`src/rtl/seven_seg_pkg.sv`:
```
// Shared definitions for the seven-segment display path (forward decoder and
// read-back). Segment patterns are common-anode, active-low, with bit order
// {g,f,e,d,c,b,a}.
//   GLYPHS    : segment pattern for each hex nibble 0..F (index = nibble)
//   SEG_BLANK : all segments off
//   state_t   : read-back settle FSM states
package seven_seg_pkg;

    localparam logic [6:0] SEG_BLANK = 7'h7F;

    // Listed F down to 0 so that GLYPHS[n] is the pattern for nibble n.
    localparam logic [15:0][6:0] GLYPHS = {
        7'h0E, 7'h06, 7'h21, 7'h46, 7'h03, 7'h08, 7'h10, 7'h00,
        7'h78, 7'h02, 7'h12, 7'h19, 7'h30, 7'h24, 7'h79, 7'h40
    };

    typedef enum logic [1:0] {
        IDLE,
        SETTLE,
        LOCKED
    } state_t;

endpackage

```
`src/rtl/seven_segment_encoder.sv`:
```
// Combinational segment-pattern to hex lookup (inverse of the glyph table).
//   seg    : 7-bit active-low segment pattern {g,f,e,d,c,b,a}
//   legal  : pattern is one of the 16 hex glyphs
//   blank  : pattern is the blank glyph (all segments off)
//   nibble : hex value of the glyph, 0 when not legal
module seven_segment_encoder
    import seven_seg_pkg::*;
(
    input  logic [6:0] seg,
    output logic       legal,
    output logic       blank,
    output logic [3:0] nibble
);

    logic [15:0] match;

    genvar gi;
    generate
        for (gi = 0; gi < 16; gi++) begin : g_match
            assign match[gi] = (seg == GLYPHS[gi]);
        end
    endgenerate

    // Glyphs are unique, so at most one match bit is ever set.
    always_comb begin
        nibble = 4'd0;
        for (int i = 0; i < 16; i++) begin
            if (match[i]) begin
                nibble = 4'(i);
            end
        end
    end

    assign legal = |match;
    assign blank = (seg == SEG_BLANK);

endmodule

```
`src/rtl/seven_segment_readback.sv`:
```
// Read-back of a multiplexed common-anode seven-segment display bus.
// A (digit, pattern) pair is tracked while exactly one anode is active; once
// the same pair has been sampled STABLE_CYCLES consecutive edges it is
// committed to that digit's registers.
//   clk, rst_n  : clock, synchronous active-low reset
//   seg_i       : segment bus, active-low {g,f,e,d,c,b,a}
//   anode_n_i   : per-digit enables, active-low
//   err_clr_i   : clears all sticky error flags
//   hex_o       : decoded nibble per digit, digit k at [4k+3:4k]
//   valid_o     : digit holds a committed hex value
//   err_o       : sticky, illegal glyph committed on the digit
//   update_o    : one-cycle pulse after a commit that changed any output
module seven_segment_readback
    import seven_seg_pkg::*;
#(
    parameter int NUM_DIGITS    = 4,
    parameter int STABLE_CYCLES = 4
) (
    input  logic                    clk,
    input  logic                    rst_n,
    input  logic [6:0]              seg_i,
    input  logic [NUM_DIGITS-1:0]   anode_n_i,
    input  logic                    err_clr_i,
    output logic [4*NUM_DIGITS-1:0] hex_o,
    output logic [NUM_DIGITS-1:0]   valid_o,
    output logic [NUM_DIGITS-1:0]   err_o,
    output logic                    update_o
);

    localparam int IDX_W = (NUM_DIGITS > 1) ? $clog2(NUM_DIGITS) : 1;
    localparam int CNT_W = $clog2(STABLE_CYCLES + 1);
    localparam logic [CNT_W-1:0] CNT_TARGET = CNT_W'(STABLE_CYCLES);

    state_t                    state_reg, state_next;
    logic [CNT_W-1:0]          cnt_reg, cnt_next, cnt_inc;
    logic [IDX_W-1:0]          lat_idx_reg, lat_idx_next;
    logic [6:0]                lat_seg_reg, lat_seg_next;
    logic [4*NUM_DIGITS-1:0]   hex_reg, hex_next;
    logic [NUM_DIGITS-1:0]     valid_reg, valid_next;
    logic [NUM_DIGITS-1:0]     err_reg, err_next;
    logic                      update_reg, update_next;

    logic [NUM_DIGITS-1:0]     act;
    logic                      sel;
    logic [IDX_W-1:0]          sel_idx;
    logic                      same_pair;
    logic                      commit;
    logic                      g_legal, g_blank;
    logic [3:0]                g_nibble;

    // Decode of the live sample; at a commit the live pair equals the latch.
    seven_segment_encoder u_enc (
        .seg    (seg_i),
        .legal  (g_legal),
        .blank  (g_blank),
        .nibble (g_nibble)
    );

    // A sample is only meaningful with exactly one anode driven; zero or
    // several active anodes (ghosting, blanking gaps) are ignored.
    assign act = ~anode_n_i;
    assign sel = (act != '0) && ((act & (act - NUM_DIGITS'(1))) == '0);

    always_comb begin
        sel_idx = '0;
        for (int k = 0; k < NUM_DIGITS; k++) begin
            if (act[k]) begin
                sel_idx = IDX_W'(k);
            end
        end
    end

    assign same_pair = sel && (sel_idx == lat_idx_reg) && (seg_i == lat_seg_reg);
    assign cnt_inc   = (cnt_reg == CNT_TARGET) ? cnt_reg : cnt_reg + 1'b1;

    // Settle FSM: next state, counter, pair latch and commit strobe.
    always_comb begin
        state_next   = state_reg;
        cnt_next     = cnt_reg;
        lat_idx_next = lat_idx_reg;
        lat_seg_next = lat_seg_reg;
        commit       = 1'b0;
        if (!sel) begin
            state_next = IDLE;
            cnt_next   = '0;
        end else if (state_reg != IDLE && same_pair) begin
            if (state_reg == SETTLE) begin
                cnt_next = cnt_inc;
                if (cnt_inc == CNT_TARGET) begin
                    commit     = 1'b1;
                    state_next = LOCKED;
                end
            end
            // LOCKED with an unchanged pair: hold, no repeat commit.
        end else begin
            // First sample of a new pair; counts as one stable sample.
            lat_idx_next = sel_idx;
            lat_seg_next = seg_i;
            cnt_next     = CNT_W'(1);
            if (STABLE_CYCLES == 1) begin
                commit     = 1'b1;
                state_next = LOCKED;
            end else begin
                state_next = SETTLE;
            end
        end
    end

    // Per-digit commit effect. A new illegal commit overrides a concurrent
    // error clear on its own digit only.
    genvar gi;
    generate
        for (gi = 0; gi < NUM_DIGITS; gi++) begin : g_digit
            logic hit;
            assign hit = commit && (sel_idx == IDX_W'(gi));

            assign hex_next[4*gi +: 4] = (hit && g_legal) ? g_nibble : hex_reg[4*gi +: 4];
            assign valid_next[gi]      = (hit && g_legal) ? 1'b1 :
                                         (hit && g_blank) ? 1'b0 : valid_reg[gi];
            assign err_next[gi]        = (hit && !g_legal && !g_blank) ? 1'b1 :
                                         (err_clr_i ? 1'b0 : err_reg[gi]);
        end
    endgenerate

    assign update_next = commit && ((hex_next != hex_reg) ||
                                    (valid_next != valid_reg) ||
                                    (err_next != err_reg));

    always_ff @(posedge clk) begin
        if (!rst_n) begin
            state_reg   <= IDLE;
            cnt_reg     <= '0;
            lat_idx_reg <= '0;
            lat_seg_reg <= SEG_BLANK;
            hex_reg     <= '0;
            valid_reg   <= '0;
            err_reg     <= '0;
            update_reg  <= 1'b0;
        end else begin
            state_reg   <= state_next;
            cnt_reg     <= cnt_next;
            lat_idx_reg <= lat_idx_next;
            lat_seg_reg <= lat_seg_next;
            hex_reg     <= hex_next;
            valid_reg   <= valid_next;
            err_reg     <= err_next;
            update_reg  <= update_next;
        end
    end

    assign hex_o    = hex_reg;
    assign valid_o  = valid_reg;
    assign err_o    = err_reg;
    assign update_o = update_reg;

endmodule

```
`config.mk`:
```
export PLATFORM = asap7
export DESIGN_NAME = seven_segment_readback
export DESIGN_NICKNAME = d
export VERILOG_FILES = /design/src/rtl/seven_seg_pkg.sv /design/src/rtl/seven_segment_encoder.sv /design/src/rtl/seven_segment_readback.sv
export SDC_FILE = /design/constraint.sdc
export NUM_CORES = 1
export LEC_CHECK = 0
export BUFFER_PORTS_ARGS = -buffer_cell BUFx4_ASAP7_75t_R
export CORE_MARGIN = 1
export CORE_UTILIZATION = 58
export CORNER = BC
export CTS_CLUSTER_SIZE = 25
export DETAILED_ROUTE_END_ITERATION = 8
export PLACE_DENSITY = 0.81
export SLEW_MARGIN = 20
export SYNTH_ARGS = -nofsm -noshare
export SYNTH_HDL_FRONTEND = slang
export SYNTH_SLANG_ARGS = --single-unit
```
`constraint.sdc`:
```
# times in ps, capacitances in fF
create_clock -name clk -period 640 [get_ports clk]
set_input_delay 32 -clock clk [delete_from_list [all_inputs] [get_ports clk]]
set_output_delay 32 -clock clk [all_outputs]
set_load 1 [all_outputs]
```
==> results of run 1 <==
## per-layer routing
metal  part of all wire, %  track usage [%]
M6                       0                0
M2                      37             21.5
M7                       0                0
M5                     2.5             2.06
M4                      10             2.27
M3                      50             18.7
## stage by stage
stage / std cells / cell area, µm² / hold slack (ps) / power [mW]
floorplan: 362 / 43.6 / 37.6 / 0.131
global placement: 444 / 47.5 / 38.5 / 0.134
detailed placement: 444 / 47.5 / 39.4 / 0.135
CTS: 452 / 48.2 / 15.2 / 0.187
global route: 452 / 48.2 / 14.0 / 0.191
finish: 452 / 48.2 / 15.4 / 0.187
## worst reg2reg max path, stage by stage (launching register included)
cell and delay (ps):
DFFHQNx1 46, XOR2x2 28, AND4x1 26, AND2x2 21, AND5x2 45, AND3x2 33, AOI211x1 14, OR2x2 18
OR5x1 28, OA31x2 18
## logic make-up (layout without fill, tap and decap cells)
| kind of cell | count (synthesis) | count (layout) | synth area share [%] |
|---|---|---|---|
| AOI/OAI and AO/OA | 89 | 89 | 23.1 |
| xor gates and xnor gates | 17 | 17 | 6.45 |
| buffers and inverters | 61 | 89 | 8.53 |
| DFF | 39 | 39 | 26.1 |
| and+or+nand+nor | 156 | 156 | 35.8 |
## report_power, final
| group | switching [mW] | total (mW) | internal [mW] |
|---|---|---|---|
| clock | 0.0306 | 0.0557 | 0.0251 |
| combinational | 0.0214 | 0.0358 | 0.0144 |
| sequential | 0.00167 | 0.0953 | 0.0936 |
| total | 0.0537 | 0.187 | 0.133 |
## final cells by class
class | count | area, µm²
tap | 62 | 1.81
multi-input combinational | 262 | 28.5
sequential | 39 | 11.4
timing repair buffer | 38 | 3.88
fill | 402 | 24.1
clock buffer | 8 | 0.744
inverter | 43 | 1.92
## cell usage in the layout (no fill, tap or decap), types with 2 or more instances in the layout
master / instances
INVx1: 41
DFFHQNx1: 39
BUFx4: 38
NAND2x1: 29
AND2x2: 28
AND3x1: 27
AO21x1: 27
OA211x2: 16
AND4x1: 14
NOR2x1: 12
OA21x2: 11
OR3x1: 10
OAI21x1: 9
AOI21x1: 9
XNOR2x2: 8
BUFx2: 7
XOR2x1: 5
AND4x2: 5
OR2x2: 5
OR4x1: 5
AO32x1: 5
OR5x1: 5
XOR2x2: 3
AND5x1: 3
AND5x2: 3
NOR3x1: 3
OR3x2: 2
AOI211x1: 2
AO31x2: 2
OAI22x1: 2
## worst min path at each step
stage	endpoint	cells after the start
floorplan	valid_o[1]	1
finish	lat_seg_reg[5]	3
CTS	lat_seg_reg[5]	3
detailed placement	valid_o[1]	1
global placement	valid_o[1]	1
global route	lat_seg_reg[5]	3
==> out/metrics.csv, run 1 <==
stage;metric;value;unit
sta;setup_viol_count_final;0;
synthesis;netlist_area;43.6;µm²
die;die_w;10.7;µm
placement;dpl.hpwl;648;µm
synthesis;synth_nets;376;
critical_path;critPathTopFamily;simple AND/OR/NAND/NOR gates;
sta;fmax;3430;MHz
sta;finalHoldViolCount;0;
synthesis;synth.top_cell.area_share;26.1;%
detailed_routing;wire_per_inst;1.82;µm
sta;fin_crit_sh;45.6;%
clock_network;cts_max_path_buffers;2;
synthesis;synth_area_per_cell;0.120;µm²
sta;grt_setup_unrepaired;false;
sta;tns;0;ps
finish;largest_register_ffs;16;
global_routing;grt_max_degree;36;
detailed_routing;ant_nets;0;
sta;setup_ws;348;ps
power_and_ir_drop;power.leakage;33.9;nW
critical_path;r2r-start;lat_seg_reg[1];
critical_path;critPathKind;in2reg;
detailed_routing;wl_m4;82;µm
synthesis;synth_commonest_cells;INVx1, DFFHQNx1, NAND2x1;
critical_path;cp_slowest_cell;OA211x2;
finish;drive_gt1_share;35.6;%
critical_path;cp.required;680;ps
detailed_routing;wl_m2;304;µm
synthesis;synth_seq_area_share;26.1;%
power_and_ir_drop;ir_drop;0.00105;V
status;status;complete, no violations;
global_routing;grtUsageTotal;9.18;%
worst_hold_path;hold_start;seg_i[5];
synthesis;synth_area_leaders;DFFHQNx1, NAND2x1, AND2x2;
clock_network;postCtsHoldBufs;0;
detailed_routing;vias_per_cell;7.33;
die;core-area;72.3;µm²
critical_path;cp_max_fo;23;
detailed_routing;vias;3313;
global_routing;grt_pass1_vias;3062;
finish;antenna-diode-count;0;
die;dieArea;114;µm²
placement;pre_cts_ws;307;ps
die;ios;39;
sta;fin_skew;3.51;ps
clock_network;cts.sinks;39;
power_and_ir_drop;powerDensity;3870;nW/µm²
detailed_routing;drtIter0Drc;159;
critical_path;setup.worst_path.end;update_o;
critical_path;cp.depth;10;
detailed_routing;drc;0;
clock_network;cts-resized-gates;0;
global_routing;overflow;0;
synthesis;synth-main-ff-cell;DFFHQNx1;
clock_network;clock_latency;40;ps
die;die_height;10.7;µm
clock_network;root_buffer;BUFx2;
synthesis;yosysMostFrequentCell;INVx1;
worst_hold_path;hold_path_class;in2reg;
clock_network;clkTransAtPathRegs;26;ps
synthesis;ys_warn_count;1;
job;maxCapViolations;0;
critical_path;ff2ff_path_depth;9;
clock_network;tritoncts;built;
sta;slew-limit-headroom;57.3;%
critical_path;slowest_delay;52;ps
synthesis;synth_cell_types;46;
clock_network;cts_setup_buffers;0;
finish;area_delta_synth_final;10.6;%
critical_path;timing.critical_path.buf_inv;2;
placement;portBuffers;38;
sta;min_period;292;ps
global_routing;grt_pass1_wl;1380;µm
synthesis;synth_cells;362;
detailed_routing;drt_pass1_iterations;4;
critical_path;crit_path_cell_trace;BUFx4 -> INVx1 -> AND5x1 -> AO221x2 -> NOR3x2 -> NAND2x1 -> OA211x2 -> OR5x1 -> OR4x1 -> OA31x2;
sta;tightest_slew;137;ps
finish;utilization;66.7;%
placement;place_congestion;0.554;
critical_path;cp_data_arrival_time;332;ps
detailed_routing;wl_m3;416;µm
clock_network;cts_buffers;5;
critical_path;startpoint;seg_i[0];
synthesis;synthArstFlopShare;0;%
critical_path;reg2reg_to;update_o;
die;start_util;60.3;%
critical_path;endpoint_kind;flip-flop;
detailed_routing;routed_wl;824;µm
synthesis;synth.largest_area_cell;DFFHQNx1;
critical_path;cp-start-kind;primary input;
die;num_rows;31;
sta;slew_viol_final;0;
synthesis;ys_ff_latch;39;
clock_network;h-tree-depth;2;
critical_path;r2r_slack;364;ps
finish;num-nets-final;403;
No activity file was read; power rests on OpenSTA's default activity.
==> run 2, diff against run 1 <==
--- a/config.mk
+++ b/config.mk
@@ -5,13 +5,14 @@
 export SDC_FILE = /design/constraint.sdc
 export NUM_CORES = 1
 export LEC_CHECK = 0
+export ABC_AREA = 1
 export BUFFER_PORTS_ARGS = -buffer_cell BUFx4_ASAP7_75t_R
 export CORE_MARGIN = 1
 export CORE_UTILIZATION = 58
 export CORNER = BC
 export CTS_CLUSTER_SIZE = 25
 export DETAILED_ROUTE_END_ITERATION = 8
-export PLACE_DENSITY = 0.81
+export PLACE_DENSITY = 0.8
 export SLEW_MARGIN = 20
 export SYNTH_ARGS = -nofsm -noshare
 export SYNTH_HDL_FRONTEND = slang
==> constraint.sdc (replaced) <==
# times in ps, capacitances in fF
create_clock -name clk -period 281 [get_ports clk]
set_input_delay 14.05 -clock clk [delete_from_list [all_inputs] [get_ports clk]]
set_output_delay 14.05 -clock clk [all_outputs]
set_load 1 [all_outputs]
==> out/metrics.csv, run 2 <==
stage;metric;value;unit;change
die;start_util;60.4;%;was 60.3%
clock_network;root_buffer;BUFx2;;unchanged
finish;utilization;68.7;%;was 66.7%
finish;finish.cell_count_without_fillers;578;;was 452
finish;num-nets-final;523;;was 403
detailed_routing;routed_wl;973;µm;was 824 µm
sta;tns;0;ps;unchanged
critical_path;ff2ff_path_depth;13;;was 9
clock_network;cts.sinks;39;;unchanged
sta;min_period;268;ps;
critical_path;cp.required;314;ps;was 680 ps
placement;pre_cts_ws;2.14;ps;was 307 ps
sta;slew-limit-headroom;71.0;%;was 57.3%
finish;final_cell_mix;NAND2x1, NOR2x1, INVx1, DFFHQNx1, BUFx4;;was INVx1, DFFHQNx1, BUFx4, NAND2x1, AND2x2
critical_path;critPathKind;reg2reg;;was in2reg
worst_hold_path;hold_start;rst_n;;was seg_i[5]
synthesis;synth_commonest_cells;NAND2x1, NOR2x1, INVx1;;was INVx1, DFFHQNx1, NAND2x1
detailed_routing;vias;3748;;was 3,313
placement;portBuffers;38;;unchanged
synthesis;ys_warn_count;1;;unchanged
global_routing;grt_pass1_wl;1610;µm;was 1380 µm
critical_path;r2r-start;cnt_reg[1];;was lat_seg_reg[1]
clock_network;tritoncts;built;;unchanged
critical_path;cp-start-kind;flip-flop;;was primary input
sta;whs;4.84;ps;was 15.4 ps
sta;finalHoldViolCount;0;;unchanged
synthesis;synth_area_per_cell;0.114;µm²;was 0.120 µm²
synthesis;synth_area_leaders;DFFHQNx1, NAND2x1, NOR2x1;;was DFFHQNx1, NAND2x1, AND2x2
critical_path;cp_max_fo;6;;was 23
detailed_routing;drc;0;;unchanged
synthesis;synth_cells;460;;was 362
sta;tightest_slew;93.0;ps;was 137 ps
critical_path;endpoint_kind;flip-flop;;unchanged
finish;design_area;59.6;µm²;was 48.2 µm²
finish;antenna-diode-count;0;;unchanged
detailed_routing;vias_per_cell;6.48;;was 7.33
detailed_routing;wl_m2;389;µm;was 304 µm
die;num_rows;34;;was 31
placement;placedCellCount;567;;was 444
synthesis;synth_nets;474;;was 376
synthesis;synth_cell_types;31;;was 46
sta;setup_viol_count_final;0;;unchanged
global_routing;grt_max_degree;29;;was 36
die;die_height;11.5;µm;was 10.7 µm
power_and_ir_drop;power.leakage;40.9;nW;was 33.9 nW
critical_path;reg2reg_to;update_o;;unchanged
synthesis;synthArstFlopShare;0;%;unchanged
global_routing;grtUsageTotal;9.15;%;was 9.18%
detailed_routing;wl_m3;460;µm;was 416 µm
detailed_routing;ant_nets;0;;unchanged
sta;grt_setup_unrepaired;false;;unchanged
clock_network;cts_max_path_buffers;2;;unchanged
clock_network;h-tree-depth;2;;unchanged
power_and_ir_drop;ir_drop;0.00315;V;was 0.00105 V
placement;dpl.hpwl;808;µm;was 648 µm
worst_hold_path;hold-path-cell-count;2;;was 3
placement;place_congestion;0.584;;was 0.554
die;core-area;86.8;µm²;was 72.3 µm²
finish;regArea;11.4;µm²;unchanged
detailed_routing;wire_per_inst;1.68;µm;was 1.82 µm
finish;largest_register_ffs;16;;unchanged
die;die_w;11.5;µm;was 10.7 µm
clock_network;cts_buffers;5;;unchanged
finish;fillCellCount;480;;was 402
placement;place_area;58.1;µm²;was 47.5 µm²
sta;slew_viol_final;0;;unchanged
sta;fin_crit_sh;95.3;%;
detailed_routing;wl_m4;98;µm;was 82 µm
die;ios;39;;unchanged
synthesis;synth_seq_area_share;21.7;%;was 26.1%
synthesis;yosysMostFrequentCell;NAND2x1;;was INVx1
sta;fin_skew;2.68;ps;was 3.51 ps
finish;layout_commonest_cell;NAND2x1;;was INVx1
finish;drive_gt1_share;30.2;%;was 35.6%
sta;setup_ws;13.1;ps;was 348 ps
sta;fmax;3730;MHz;
global_routing;overflow;0;;unchanged
synthesis;ys_ff_latch;39;;unchanged
synthesis;synth.top_cell.area_share;21.7;%;was 26.1%
detailed_routing;drtIter0Drc;54;;was 159
power_and_ir_drop;powerDensity;8700;nW/µm²;was 3870 nW/µm²
clock_network;clkTransAtPathRegs;27;ps;was 26 ps
worst_hold_path;worstHoldEndpoint;cnt_reg[2];;was lat_seg_reg[5]
power_and_ir_drop;p_total;0.519;mW;was 0.187 mW
finish;multi_input_area;36.3;µm²;was 28.5 µm²
job;maxCapViolations;0;;unchanged
critical_path;cp_data_arrival_time;301;ps;was 332 ps
critical_path;r2r_slack;13;ps;was 364 ps
synthesis;netlist_area;52.4;µm²;was 43.6 µm²
clock_network;clock_latency;39;ps;was 40 ps
global_routing;grt_pass1_vias;3522;;was 3,062
worst_hold_path;hold_path_class;in2reg;;unchanged
die;dieArea;132;µm²;was 114 µm²
status;status;complete, no violations;;unchanged
finish;area_delta_synth_final;13.8;%;was 10.6%
synthesis;synth-main-ff-cell;DFFHQNx1;;unchanged
detailed_routing;drt_pass1_iterations;4;;unchanged
synthesis;synth.largest_area_cell;DFFHQNx1;;unchanged
-- run 2: cell types whose count changed in the layout (fill, tap and decap cells not counted), sizes merged, moves of 11 or more --
cell   change
AND2      -15
OAI21     +22
INV       +28
AO21      -11
NAND3     +14
NAND2     +66
NOR2      +71
BUF       +17
AND4      -17
OR3       -12
AND3      -22
-- run 2: final cells by class --
cell class              instances  area share, %
multi-input cells             337           60.9
flip-flops and latches         39           19.1
repair buffers                 55           9.19
inverters                      71           5.65
well taps                      68           3.33
clock buffers                   8           1.86
-- run 2: power by group --
part           internal, mW  switching [mW]  leakage (nW)
clock                0.0999          0.0753         0.946
combinational        0.0468          0.0763          33.8
sequential            0.215         0.00498          6.21
total                 0.362           0.157          40.9
-- run 2: kinds of logic (layout without fill, tap and decap cells) --
| logic type | count (synthesis) | in the layout | share of synthesized area [%] |
|---|---|---|---|
| xor+xnor | 14 | 14 | 4.29 |
| flops | 39 | 39 | 21.7 |
| simple gates | 228 | 228 | 44.5 |
| buf+inv | 84 | 134 | 9.21 |
| compound gates | 95 | 95 | 20.3 |
-- run 2: metal layers --
metal  global-route usage (%)  up-vias  share of wire (%)
M2                       22.4     1972                 40
M4                       1.58       26                 10
M5                       2.38        0                2.6
M1                          -     1545                  -
M7                          0        -                  0
M6                          0        0                  0
M3                       18.1      205                 47
-- run 2: worst max-delay path by stage --
stage                     endpoint  cells after the start  slack, ps  startpoint
after floorplan           update_o                     13         14  cnt_reg[0]
after global placement    update_o                     16          7    seg_i[1]
after detailed placement  update_o                     13          2  cnt_reg[1]
after CTS                 update_o                     13          4  cnt_reg[1]
after global routing      update_o                     13          3  cnt_reg[1]
final                     update_o                     13         13  cnt_reg[1]
-- run 2: timing repair --
action,CTS,global route
setup buffers,0,3
gates resized for setup,0,1
hold buffers,0,0
setup endpoints to repair,0,1
hold endpoints to repair,0,0
-- run 2: worst max-delay path: stages, from the launching register on --
cell,delay (ps)
DFFHQNx1,49
NOR2x1,16
AND2x2,19
OAI21x1,11
NOR2x1,23
NAND3x2,30
NOR2x2,21
NAND2x1,15
NAND2x1,10
XOR2x2,25
NOR2x1,10
NAND3x1,11
NOR2x1,10
AOI21x1,9
